==> src/rtl/nor_sweep_ctrl_pkg.sv <==
// Shared types and constants for the nor_1_bit self-test sequencer.
// Holds the state encoding, the NOR3 truth table and index widths.
package nor_sweep_ctrl_pkg;

  typedef enum logic [1:0] {
    ST_IDLE   = 2'd0,
    ST_SETTLE = 2'd1,
    ST_SAMPLE = 2'd2,
    ST_FINISH = 2'd3
  } state_e;

  localparam logic [7:0] NOR3_TRUTH = 8'h01;
  localparam int         IDX_W      = 3;
  localparam int         CNT_W      = 4;

endpackage

==> src/rtl/nor_sweep_ctrl_settle_timer.sv <==
// Loadable down-counter with a zero flag.
// Paces how long each vector is held on the cell before sampling.
module nor_sweep_ctrl_settle_timer
  import nor_sweep_ctrl_pkg::*;
(
  input  logic             clk,
  input  logic             rst,
  input  logic             load_i,
  input  logic [CNT_W-1:0] load_val_i,
  input  logic             dec_i,
  output logic             zero_o
);

  logic [CNT_W-1:0] cnt_q;
  logic [CNT_W-1:0] cnt_d;

  // Load wins over decrement; decrement stops at zero.
  always_comb begin
    cnt_d = cnt_q;
    if (load_i)
      cnt_d = load_val_i;
    else if (dec_i && cnt_q != '0)
      cnt_d = cnt_q - 1'b1;
  end

  // Counter register.
  always_ff @(posedge clk or posedge rst) begin
    if (rst) cnt_q <= '0;
    else     cnt_q <= cnt_d;
  end

  assign zero_o = (cnt_q == '0);

endmodule

==> src/rtl/nor_sweep_ctrl.sv <==
// Self-test sequencer for a 3-input NOR cell: sweeps all 8 inputs,
// samples the cell after a settle time and tallies mismatches.
module nor_sweep_ctrl
  import nor_sweep_ctrl_pkg::*;
#(
  parameter int         SETTLE_CYCLES = 2,
  parameter logic [7:0] EXPECTED      = NOR3_TRUTH
) (
  input  logic             clk,
  input  logic             rst,
  input  logic             start,
  input  logic             abort,
  input  logic             dut_x,
  output logic             drv_a,
  output logic             drv_b,
  output logic             drv_c,
  output logic             busy,
  output logic             done,
  output logic             pass,
  output logic [7:0]       result,
  output logic [3:0]       err_count,
  output logic [IDX_W-1:0] first_fail,
  output logic             fail_valid
);

  localparam logic [CNT_W-1:0] LOAD_VAL = CNT_W'(SETTLE_CYCLES - 1);

  state_e           state_q;
  logic [IDX_W-1:0] idx_q;
  logic [IDX_W-1:0] drv_q;
  logic             busy_q;
  logic             done_q;
  logic             pass_q;
  logic [7:0]       result_q;
  logic [3:0]       err_q;
  logic [IDX_W-1:0] ff_q;
  logic             fv_q;

  logic tmr_load_d;
  logic tmr_dec_d;
  logic tmr_zero;
  logic go_d;
  logic last_d;

  // Timer control: load on sweep start and on each advance to a new vector.
  always_comb begin
    go_d       = (state_q == ST_IDLE) && start && !abort;
    last_d     = (idx_q == IDX_W'(7));
    tmr_load_d = go_d ||
                 ((state_q == ST_SAMPLE) && !abort && !last_d);
    tmr_dec_d  = (state_q == ST_SETTLE) && !tmr_zero;
  end

  nor_sweep_ctrl_settle_timer u_timer (
    .clk        (clk),
    .rst        (rst),
    .load_i     (tmr_load_d),
    .load_val_i (LOAD_VAL),
    .dec_i      (tmr_dec_d),
    .zero_o     (tmr_zero)
  );

  // Sweep FSM with registered drive, status and result outputs.
  always_ff @(posedge clk or posedge rst) begin
    if (rst) begin
      state_q  <= ST_IDLE;
      idx_q    <= '0;
      drv_q    <= '0;
      busy_q   <= 1'b0;
      done_q   <= 1'b0;
      pass_q   <= 1'b0;
      result_q <= '0;
      err_q    <= '0;
      ff_q     <= '0;
      fv_q     <= 1'b0;
    end else begin
      done_q <= 1'b0;
      unique case (state_q)
        ST_IDLE: begin
          drv_q <= '0;
          if (go_d) begin
            idx_q    <= '0;
            result_q <= '0;
            err_q    <= '0;
            ff_q     <= '0;
            fv_q     <= 1'b0;
            pass_q   <= 1'b0;
            busy_q   <= 1'b1;
            state_q  <= ST_SETTLE;
          end
        end
        ST_SETTLE: begin
          if (abort) begin
            drv_q   <= '0;
            busy_q  <= 1'b0;
            state_q <= ST_IDLE;
          end else if (tmr_zero) begin
            state_q <= ST_SAMPLE;
          end
        end
        ST_SAMPLE: begin
          if (abort) begin
            drv_q   <= '0;
            busy_q  <= 1'b0;
            state_q <= ST_IDLE;
          end else begin
            result_q[idx_q] <= dut_x;
            if (dut_x != EXPECTED[idx_q]) begin
              err_q <= err_q + 4'd1;
              if (!fv_q) begin
                ff_q <= idx_q;
                fv_q <= 1'b1;
              end
            end
            if (last_d) begin
              done_q  <= 1'b1;
              state_q <= ST_FINISH;
            end else begin
              idx_q   <= idx_q + IDX_W'(1);
              drv_q   <= idx_q + IDX_W'(1);
              state_q <= ST_SETTLE;
            end
          end
        end
        ST_FINISH: begin
          busy_q  <= 1'b0;
          pass_q  <= (err_q == 4'd0);
          drv_q   <= '0;
          state_q <= ST_IDLE;
        end
        default: state_q <= ST_IDLE;
      endcase
    end
  end

  assign drv_a      = drv_q[2];
  assign drv_b      = drv_q[1];
  assign drv_c      = drv_q[0];
  assign busy       = busy_q;
  assign done       = done_q;
  assign pass       = pass_q;
  assign result     = result_q;
  assign err_count  = err_q;
  assign first_fail = ff_q;
  assign fail_valid = fv_q;

endmodule

==> config.mk <==
export PLATFORM = asap7
export DESIGN_NAME = nor_sweep_ctrl
export DESIGN_NICKNAME = d
export VERILOG_FILES = /design/src/rtl/nor_sweep_ctrl_pkg.sv /design/src/rtl/nor_sweep_ctrl_settle_timer.sv /design/src/rtl/nor_sweep_ctrl.sv
export SDC_FILE = /design/constraint.sdc
export NUM_CORES = 1
export LEC_CHECK = 0
export ABC_AREA = 1
export BUFFER_PORTS_ARGS = -buffer_cell BUFx2_ASAP7_75t_R
export CORE_MARGIN = 1.5
export CORE_UTILIZATION = 35
export CORNER = TC
export CTS_BUF_LIST = BUFx8_ASAP7_75t_R
export DETAILED_ROUTE_END_ITERATION = 12
export GPL_ROUTABILITY_DRIVEN = 0
export PLACE_DENSITY_LB_ADDON = 0.15
export REMOVE_ABC_BUFFERS = 1
export SLEW_MARGIN = 10
export SYNTH_ARGS = -nofsm -noshare
export SYNTH_HDL_FRONTEND = slang
export SYNTH_HIERARCHICAL = 1
export SYNTH_MINIMUM_KEEP_SIZE = 0
export SYNTH_SLANG_ARGS = --single-unit
==> constraint.sdc <==
# times in ps, capacitances in fF
create_clock -name clk -period 330 [get_ports clk]
set_input_delay 33 -clock clk [delete_from_list [all_inputs] [get_ports clk]]
set_output_delay 33 -clock clk [all_outputs]
set_load 10 [all_outputs]
==> implementation parameters, run 1 <==
Parameter                              Value

Logic synthesis
  Syn Area/Cell    0.1307 µm²
  Leading post-synthesis cells by cell area    DFFASRHQNx1 42%, NAND2x1 8.8%, OAI21x1 8.8%
  Netlist Area Pre-Place    between 20 and 30 µm²
  Cell type with the largest total area after synthesis    DFFASRHQNx1
  Number of warnings printed during yosys synthesis    33
  Distinct cells, synth    32
  Most frequently used flop master after synthesis    DFFASRHQNx1
  Cell count after synthesis    214
  Share of the synthesized area in the top cell type    around 42%
  Flop and latch count out of synthesis    31
  Share of async-settable or async-resettable flops after synthesis    100.0%
  Post-synthesis sequential area ratio    between 40% and 50%

Die
  Row count    32
  Top Ports    27
  Die Wd    between 10 and 15 µm
  Core Box Area    around 77 µm²
  Die outline height    approximately 12 µm
  Die Outline Area    approximately 140 µm²
  Initial Utilization    between 30% and 40%

Finish
  Design area    between 30 and 40 µm²
  Non-filler instance count after layout    about 340
  Area Growth Syn to Fin    21.68%
  Filler instances    between 400 and 500
  Share of final-layout standard cells stronger than drive strength 1    approximately a quarter
  Highest-count cells in the layout ignoring fill and taps    43 x INVx1, 32 x TIEHIx1, 31 x DFFASRHQNx1
  Leading cell type in the layout, fill and taps excluded    INVx1
  Post-layout net count    285
  Final cell utilization of the core    between 40% and 50%
  Diodes inserted    0

Worst setup path
  End of the worst register-to-register path    u_timer/cnt_q[1]$_DFFE_PP0P_
  Arrival time at the worst endpoint    roughly 310 ps
  Number of buffer and inverter instances along the worst setup path    4
  Source of the critical timing path    state_q[1]$_DFFE_PP0P_
  Kind of end point of the critical path    register
  Worst setup endpoint    u_timer/cnt_q[1]$_DFFE_PP0P_
  Critical path startpoint category    register
  Crit Reg-Reg Startpoint    state_q[1]$_DFFE_PP0P_
  Setup slack of the worst register-to-register path    about 46 ps
  Slowest cell on the critical path    DFFASRHQNx1
  Highest net fanout along the worst path    6
  Classification of the worst setup path    register to register
  Slowest cell delay on critical path    around 77 ps
  Number of gates on the worst path with buffers counted    10
  R2R depth    10
  Data required time of the worst path    between 300 and 400 ps
  Top cell family by delay on the critical path    buffers and inverters
  Crit path cell chain    INVx2 -> NAND2x2 -> NOR2x1 -> AOI21x1 -> INVx1 -> BUFx3 -> AOI21x1 -> AOI22x1 -> INVx1 -> OAI21x1

Place
  IO Port Bufs    26
  Placed instance count    ~340
  Hpwl dp    374.1 µm
  Placement Cell Area    32.86 µm²

Global routing
  Vias in the first global route    about 1,800
  GR Overflow Total    0
  Global-route wire length before repair    roughly 800 µm
  GR Util All Layers    4.402%
  Pin count of the biggest net entering global routing    28

Routing
  First-pass detailed-route iteration total    2
  Routed vias    1,762
  DRC Markers    0
  Routed M2 length    about 180 µm
  Per-cell routed wire length    ~1.4 µm
  Total length of routed M3 wires    approximately 240 µm
  Wire length after detailed routing    472 µm
  M4 Wirelength    around 22 µm
  Top Layer Used    M5
  Post-detailed-route via-to-cell ratio    5.122
  Count of nets left with antenna violations after detail routing    0
  Violation count after the first detailed-route iteration    14

CTS
  Number of buffers inserted to repair setup after CTS    0
  Post-cts repair resize count    0
  Number of buffers inserted during clock tree synthesis    5
  CTS Hold Buffers Added    1
  H-tree lvl count    2
  Clock Latency Late Sink    46 ps
  CTS Root Cell    BUFx8
  CTS tree    done
  Clock transition at the registers of the reported paths    approximately 14 ps
  Maximum root-to-sink buffer count    2
  Sinks on the clock net    31

Timing
  Setup repair after global routing missed its margin    false
  Final cycle utilization of the critical path    86.12%
  Setup-violating endpoint count in the final report    0
  Max-slew violation count    0
  Max-slew headroom at the worst pin    26.07%
  Number of endpoints with negative hold slack in the final report    0
  Transition at the pin with the smallest max-transition slack    between 200 and 250 ps
  Hold Slack    about 8.8 ps
  Time the final worst path needs with I/O delays and setup    about 280 ps
  Setup TNS Final    0 ps
  Max Clock Freq    approximately 3.5 GHz
  Worst clock skew    1.730 ps

Outcome
  Result of the run    completed

Pwr
  Maximum VDD drop    0.002516 V
  Leakage Power    between 20 and 30 nW
  Total power divided by cell area    approximately 11,000 nW/µm²

Job
  Total of max-cap violations    0

Min path
  Worst hold path type    input port to async pin
[layout make-up]
type | count | area, µm² | share of cell area, %
Clock buffer | 6 | 1.050 | 3.084
Clock inverter | 1 | 0.05832 | 0.1713
Inverter | 49 | 2.274 | 6.681
Multi-Input combinational cell | 124 | 12.93 | 37.99
Sequential cell | 31 | 11.75 | 34.52
Tap cell | 64 | 1.866 | 5.482
Tie cell | 35 | 1.531 | 4.497
Timing Repair Buffer | 34 | 2.581 | 7.580
[cells in the mapped netlist, types with 3 or more instances]
library cell / number
NOR2x1: 9
AND2x2: 6
OAI21x1: 21
OA21x2: 10
AND3x1: 11
OR3x1: 4
NAND3x1: 3
NAND2x2: 3
INVx2: 4
BUFx6f: 5
NAND2x1: 28
AO21x1: 15
INVx1: 43
DFFASRHQNx1: 31
[through the flow]
stage	total power [W]	setup WS (ps)
after global routing	0.0003840	34.31
after global placement	0.0002699	48.78
after CTS	0.0003720	46.76
after detailed placement	0.0002699	45.83
final	0.0003680	45.81
after floorplan	0.0002453	5.150
[worst min-delay path by stage]
| stage | to | slack (ps) |
|---|---|---|
| 3_3_place_gp | u_timer/cnt_q[0]$_DFFE_PP0P_ | 43 |
| 2_1_floorplan | u_timer/cnt_q[0]$_DFFE_PP0P_ | 20 |
| 6_report | u_timer/cnt_q[2]$_DFFE_PP0P_ | 9 |
| 4_1_cts | u_timer/cnt_q[0]$_DFFE_PP0P_ | 8 |
| 5_1_grt | u_timer/cnt_q[0]$_DFFE_PP0P_ | 9 |
| 3_5_place_dp | u_timer/cnt_q[3]$_DFFE_PP0P_ | 42 |
[sequential cells by signal (all words and copies together) (netlist names)]
signal         count
result             8
err_count          4
u_timer/cnt_q      4
drv_q              3
first_fail         3
idx_q              3
state_q            2
busy               1
done               1
fail_valid         1
pass               1
[cells by family after synthesis]
family          count (synthesis)  synth area share (%)
simple gates                   70                 24.96
buf+inv                        56                 11.31
compound gates                 51                 19.49
flops                          31                 42.00
xor+xnor                        3                 1.772
other cells                     3                0.4690
[power breakdown]
part / switching, W / internal [W]
sequential: 0.0000147 / 0.0000929
clock: 0.0000385 / 0.0000622
combinational: 0.0000985 / 0.0000610
total: 0.000152 / 0.000216
[tightest hold or removal path: stages]
cell and delay, ps:
BUFx2 15, BUFx2 18, INVx1 18
[per-layer routing]
metal / up-vias / GRT usage, %
M7: - / 0
M6: 0 / 0
M5: 0 / 1.592
M4: 20 / 1.345
M3: 39 / 9.473
M2: 950 / 8.958
M1: 753 / -
Note: power is estimated with default switching activity, not from simulation.
==> run 2, diff against run 1 <==
- CELL_PAD_IN_SITES_DETAIL_PLACEMENT: not set -> 0
- CELL_PAD_IN_SITES_GLOBAL_PLACEMENT: not set -> 1
==> run 2 against run 1 <==
Cell count up 0.58%. Die area unchanged. Total power up 4.2%. Critical path depth unchanged. Core utilization up 0.32 points. Sequential cell count unchanged. Critical path type unchanged. Critical endpoint unchanged.
==> implementation parameters, run 2 (synthesis results as in run 1) <==
Parameter                              Value

Die
  Die Outline Area    roughly 140 µm²
  Core Box Area    ~77 µm²
  Row count    32
  Die outline height    between 10 and 15 µm
  Die Wd    between 10 and 15 µm
  Top Ports    27
  Initial Utilization    a little over a third

Finish
  Leading cell type in the layout, fill and taps excluded    INVx1
  Post-layout net count    between 200 and 300
  Share of final-layout standard cells stronger than drive strength 1    between 20 and 30%
  Number of flip-flops in the largest register    8
  Diodes inserted    0
  Highest-count cells in the layout ignoring fill and taps    44 x INVx1, 32 x TIEHIx1, 31 x DFFASRHQNx1
  Area Growth Syn to Fin    22.56%
  Final cell utilization of the core    between 40% and 50%

Worst setup path
  Slowest cell on the critical path    DFFASRHQNx1
  Data required time of the worst path    roughly 360 ps
  Crit path cell chain    INVx2 -> NAND2x2 -> NOR2x1 -> AOI21x1 -> INVx1 -> BUFx3 -> AOI21x1 -> AOI22x1 -> INVx1 -> OAI21x1
  Highest net fanout along the worst path    6
  Kind of end point of the critical path    register
  Number of buffer and inverter instances along the worst setup path    4
  Classification of the worst setup path    register to register
  Slowest cell delay on critical path    roughly 78 ps
  R2R depth    10
  Top cell family by delay on the critical path    buffers and inverters
  Arrival time at the worst endpoint    312 ps
  Number of gates on the worst path with buffers counted    10
  Critical path startpoint category    register

Global routing
  Vias in the first global route    about 1,800
  GR Util All Layers    4.601%
  GR Overflow Total    0
  Global-route wire length before repair    839 µm
  Pin count of the biggest net entering global routing    28

Routing
  Routed vias    ~1,800
  Total length of routed M3 wires    240 µm
  M4 Wirelength    around 25 µm
  Count of nets left with antenna violations after detail routing    0
  First-pass detailed-route iteration total    2
  Wire length after detailed routing    slightly below 500 µm
  Violation count after the first detailed-route iteration    44
  DRC Markers    0
  Per-cell routed wire length    about 1.4 µm
  Post-detailed-route via-to-cell ratio    5.335
  Routed M2 length    roughly 200 µm
  Top Layer Used    M5

Timing
  Max-slew violation count    0
  Max-slew headroom at the worst pin    27.87%
  Time the final worst path needs with I/O delays and setup    roughly 280 ps
  Setup-violating endpoint count in the final report    0
  Final cycle utilization of the critical path    between 80% and 90%
  Hold Slack    around 8 ps
  Setup repair after global routing missed its margin    false
  Worst clock skew    roughly 1.9 ps
  Setup TNS Final    0 ps
  Transition at the pin with the smallest max-transition slack    ~230 ps
  Post-layout worst setup margin    between 40 and 50 ps
  Max Clock Freq    around 3.5 GHz
  Number of endpoints with negative hold slack in the final report    0

CTS
  Clock Latency Late Sink    46 ps
  Maximum root-to-sink buffer count    2
  Sinks on the clock net    31
  H-tree lvl count    2
  Post-cts repair resize count    0
  Number of buffers inserted to repair setup after CTS    0
  Clock transition at the registers of the reported paths    about 14 ps
  CTS Root Cell    BUFx8
  Number of buffers inserted during clock tree synthesis    5
  CTS tree    done

Pwr
  Int Power    about 0.00023 W
  Switching part of the total power    about two fifths
  Total power divided by cell area    approximately 11,000 nW/µm²
  Maximum VDD drop    between 0.002 and 0.003 V
  Clock power share    about 29%
  Net switching power of the design    between 0.00015 and 0.0002 W
  Leakage Power    around 26 nW
  Part of the power in combinational logic    between 40 and 50%
  Proportion of power drawn by flip-flops and latches    around 28%

Job
  Total of max-cap violations    0

Place
  Pre-CTS setup slack    45.76 ps
  IO Port Bufs    26
  Hpwl dp    around 380 µm

Outcome
  Result of the run    completed

Min path
  Worst hold path type    input port to async pin
[run 2: changes by cell type in the layout (fill, tap and decap cells not counted)]
cell,change
BUFx3,+1
INVx2,-1
INVx1,+1
BUFx8,+1
[run 2: what timing repair did]
action | in CTS | in global routing
endpoints found under the hold margin | 4 | 0
endpoints found under the setup margin | 0 | 0
hold buffers | 1 | 0
[run 2: worst paths after layout]
path / start / to / slack, ps
worst max register to register: state_q[1]$_DFFE_PP0P_ / u_timer/cnt_q[1]$_DFFE_PP0P_ / 47
worst max-delay path: state_q[1]$_DFFE_PP0P_ / u_timer/cnt_q[1]$_DFFE_PP0P_ / 47
max in group asynchronous: rst / busy$_DFFE_PP0P_ / 230
min in group clk: start / state_q[1]$_DFFE_PP0P_ / 30
worst min-delay path: rst / u_timer/cnt_q[3]$_DFFE_PP0P_ / 8
worst min register to register: result[5]$_DFFE_PP0P_ / result[5]$_DFFE_PP0P_ / 56
[run 2: worst min-delay path, cell delays in order]
cell and delay (ps):
BUFx2 15, BUFx2 18, INVx1 18
[run 2: per-stage QoR]
step / area (µm²) / power (W) / cells
global route: 34.29 / 0.0004004 / 346
global placement: 32.95 / 0.0002737 / 337
floorplan: 28.49 / 0.0002453 / 239
detailed placement: 32.95 / 0.0002732 / 337
finish: 34.29 / 0.0003834 / 346
CTS: 34.29 / 0.0003872 / 346
[run 2: layout make-up]
class	instances	area, µm²
clock buffers	7	1.225
multi-input cells	124	12.93
inverters	49	2.274
well taps	64	1.866
repair buffers	35	2.668
flip-flops and latches	31	11.75
clock inverters	1	0.04374
tie cells	35	1.531
fillers	476	42.69
[run 2: routing by layer]
metal	vias up	track usage (%)
M7	-	0
M6	0	0
M5	0	1.621
M4	21	1.660
M3	44	9.276
M2	1025	9.896
M1	756	-
[run 2: power by group through the flow]
| stage | Sequential (W) | Combinational, W | Clock [W] |
|---|---|---|---|
| 2_1_floorplan | 0.000113 | 0.000132 | 0 |
| 3_3_place_gp | 0.000107 | 0.000166 | 0 |
| 3_5_place_dp | 0.000107 | 0.000166 | 0 |
| 4_1_cts | 0.000106 | 0.000166 | 0.000115 |
| 5_1_grt | 0.000107 | 0.000175 | 0.000119 |
| 6_report | 0.000106 | 0.000165 | 0.000113 |
==> run 3, diff against run 2 <==
- REMOVE_ABC_BUFFERS: 1 -> not set
- clock period: 330 -> 290 ps (I/O delays scaled with it)
==> run 3 against run 2 <==
Die area stayed put. Via count grew 0.98%. Non-clock buffer count increased by 7. Worst hold slack got worse by 3.1 ps. Core utilization is 0.59 points higher. Global-route usage fell by 0.064 points. Critical endpoint unchanged. Largest power group unchanged. Highest routed layer unchanged.
==> implementation parameters, run 3 (synthesis results as in run 1) <==
Parameter                              Value

CTS
  CTS tree    done
  Maximum root-to-sink buffer count    2
  CTS Root Cell    BUFx8
  H-tree lvl count    2
  Post-cts repair resize count    0
  Clock Latency Late Sink    47 ps
  Number of buffers inserted to repair setup after CTS    0
  Sinks on the clock net    31
  CTS Hold Buffers Added    1
  Clock transition at the registers of the reported paths    14 ps
  Number of buffers inserted during clock tree synthesis    5

Finish
  Number of flip-flops in the largest register    8
  Diodes inserted    0
  Filler instances    453
  Post-layout net count    approximately 290
  Area Growth Syn to Fin    24.18%
  Non-filler instance count after layout    ~350
  Share of final-layout standard cells stronger than drive strength 1    27.68%
  Highest-count cells in the layout ignoring fill and taps    44 x INVx1, 32 x TIEHIx1, 31 x DFFASRHQNx1
  Leading cell type in the layout, fill and taps excluded    INVx1

Routing
  Wire length after detailed routing    approximately 480 µm
  Per-cell routed wire length    about 1.4 µm
  First-pass detailed-route iteration total    3
  Count of nets left with antenna violations after detail routing    0
  DRC Markers    0
  Violation count after the first detailed-route iteration    44
  Post-detailed-route via-to-cell ratio    around 5.3
  Routed vias    between 1,500 and 2,000

Timing
  Worst clock skew    2.313 ps
  Max-slew headroom at the worst pin    between 70% and 80%
  Time the final worst path needs with I/O delays and setup    between 200 and 300 ps
  Final cycle utilization of the critical path    between 90% and 100%
  Setup repair after global routing missed its margin    false
  Setup TNS Final    0 ps
  Number of endpoints with negative hold slack in the final report    0
  Setup-violating endpoint count in the final report    0
  Transition at the pin with the smallest max-transition slack    86.17 ps
  Max Clock Freq    about 3.6 GHz
  Max-slew violation count    0
  Hold Slack    ~5 ps

Worst setup path
  Kind of end point of the critical path    register
  Arrival time at the worst endpoint    305 ps
  Critical path startpoint category    register
  Data required time of the worst path    approximately 320 ps
  Highest net fanout along the worst path    5
  Classification of the worst setup path    register to register

Outcome
  Result of the run    completed

Die
  Die Wd    between 10 and 15 µm
  Die outline height    11.94 µm
  Initial Utilization    36.34%
  Die Outline Area    roughly 140 µm²
  Core Box Area    around 77 µm²
  Row count    32
  Top Ports    27

Place
  Hpwl dp    ~390 µm
  IO Port Bufs    26
  Placed instance count    approximately 340

Global routing
  GR Util All Layers    4.537%
  Pin count of the biggest net entering global routing    28
  Global-route wire length before repair    approximately 800 µm
  GR Overflow Total    0
  Vias in the first global route    roughly 1,800

Pwr
  Maximum VDD drop    0.003260 V
  Total power divided by cell area    around 12,000 nW/µm²
  Leakage Power    roughly 27 nW

Min path
  Worst hold path type    input port to async pin

Job
  Total of max-cap violations    0
==> run 3: per-layer routing <==
metal / part of all wire, % / wire [µm] / GRT usage (%) / vias to the layer above
M6: 0 / 0 / 0 / 0
M2: 37 / 179 / 9.752 / 988
M7: 0 / 0 / 0 / -
M5: 4.1 / 20 / 1.827 / 0
M3: 49 / 237 / 8.970 / 85
M1: - / - / - / 771
M4: 9.7 / 47 / 1.660 / 20
==> run 3: worst max-delay path, cell delays in order, from the launching register on <==
cell and delay (ps):
DFFASRHQNx1 84, NAND2x1 32, NOR2x1 26, AOI21x1 20, INVx1 24, BUFx3 31
AOI22x1 16, INVx1 11, OAI21x1 12
==> run 3: final timing paths <==
check	startpoint	endpoint	slack (ps)	cells after the start
worst max register to register	state_q[0]$_DFFE_PP0P_	u_timer/cnt_q[1]$_DFFE_PP0P_	14	8
worst max-delay path	state_q[0]$_DFFE_PP0P_	u_timer/cnt_q[1]$_DFFE_PP0P_	14	8
worst min register to register	result[2]$_DFFE_PP0P_	result[2]$_DFFE_PP0P_	56	1
worst min-delay path	rst	u_timer/cnt_q[0]$_DFFE_PP0P_	5	3
max in group asynchronous	rst	first_fail[1]$_DFFE_PP0P_	232	4
min in group clk	start	state_q[1]$_DFFE_PP0P_	24	4
==> run 3: through the flow <==
stage,area [µm²],power (W),worst slack [ps],util (%)
6_report,34.74,0.0004206,13.62,45.13
3_5_place_dp,33.65,0.0003167,15.87,43.71
5_1_grt,34.74,0.0004401,4.854,45.13
2_1_floorplan,29.41,0.0002886,0.4998,-
4_1_cts,34.74,0.0004244,13.75,45.13
3_3_place_gp,33.65,0.0003172,13.89,43.71
==> run 3: area by class of cell <==
| type | instances | area (µm²) | share of cell area [%] |
|---|---|---|---|
| Timing Repair Buffer | 42 | 3.339 | 9.610 |
| Sequential cell | 31 | 11.75 | 33.82 |
| Clock inverter | 3 | 0.1458 | 0.4196 |
| Inverter | 49 | 2.304 | 6.630 |
| Clock buffer | 5 | 0.8748 | 2.518 |
| Tie cell | 35 | 1.531 | 4.406 |
| Multi-Input combinational cell | 124 | 12.93 | 37.22 |
| Tap cell | 64 | 1.866 | 5.371 |
==> run 3: power breakdown <==
group	internal [W]	total, W	switching, W	leakage [nW]
Sequential	0.000106	0.000120	0.0000143	4.55
Clock	0.0000606	0.000107	0.0000459	1.30
Combinational	0.0000769	0.000194	0.000117	20.8
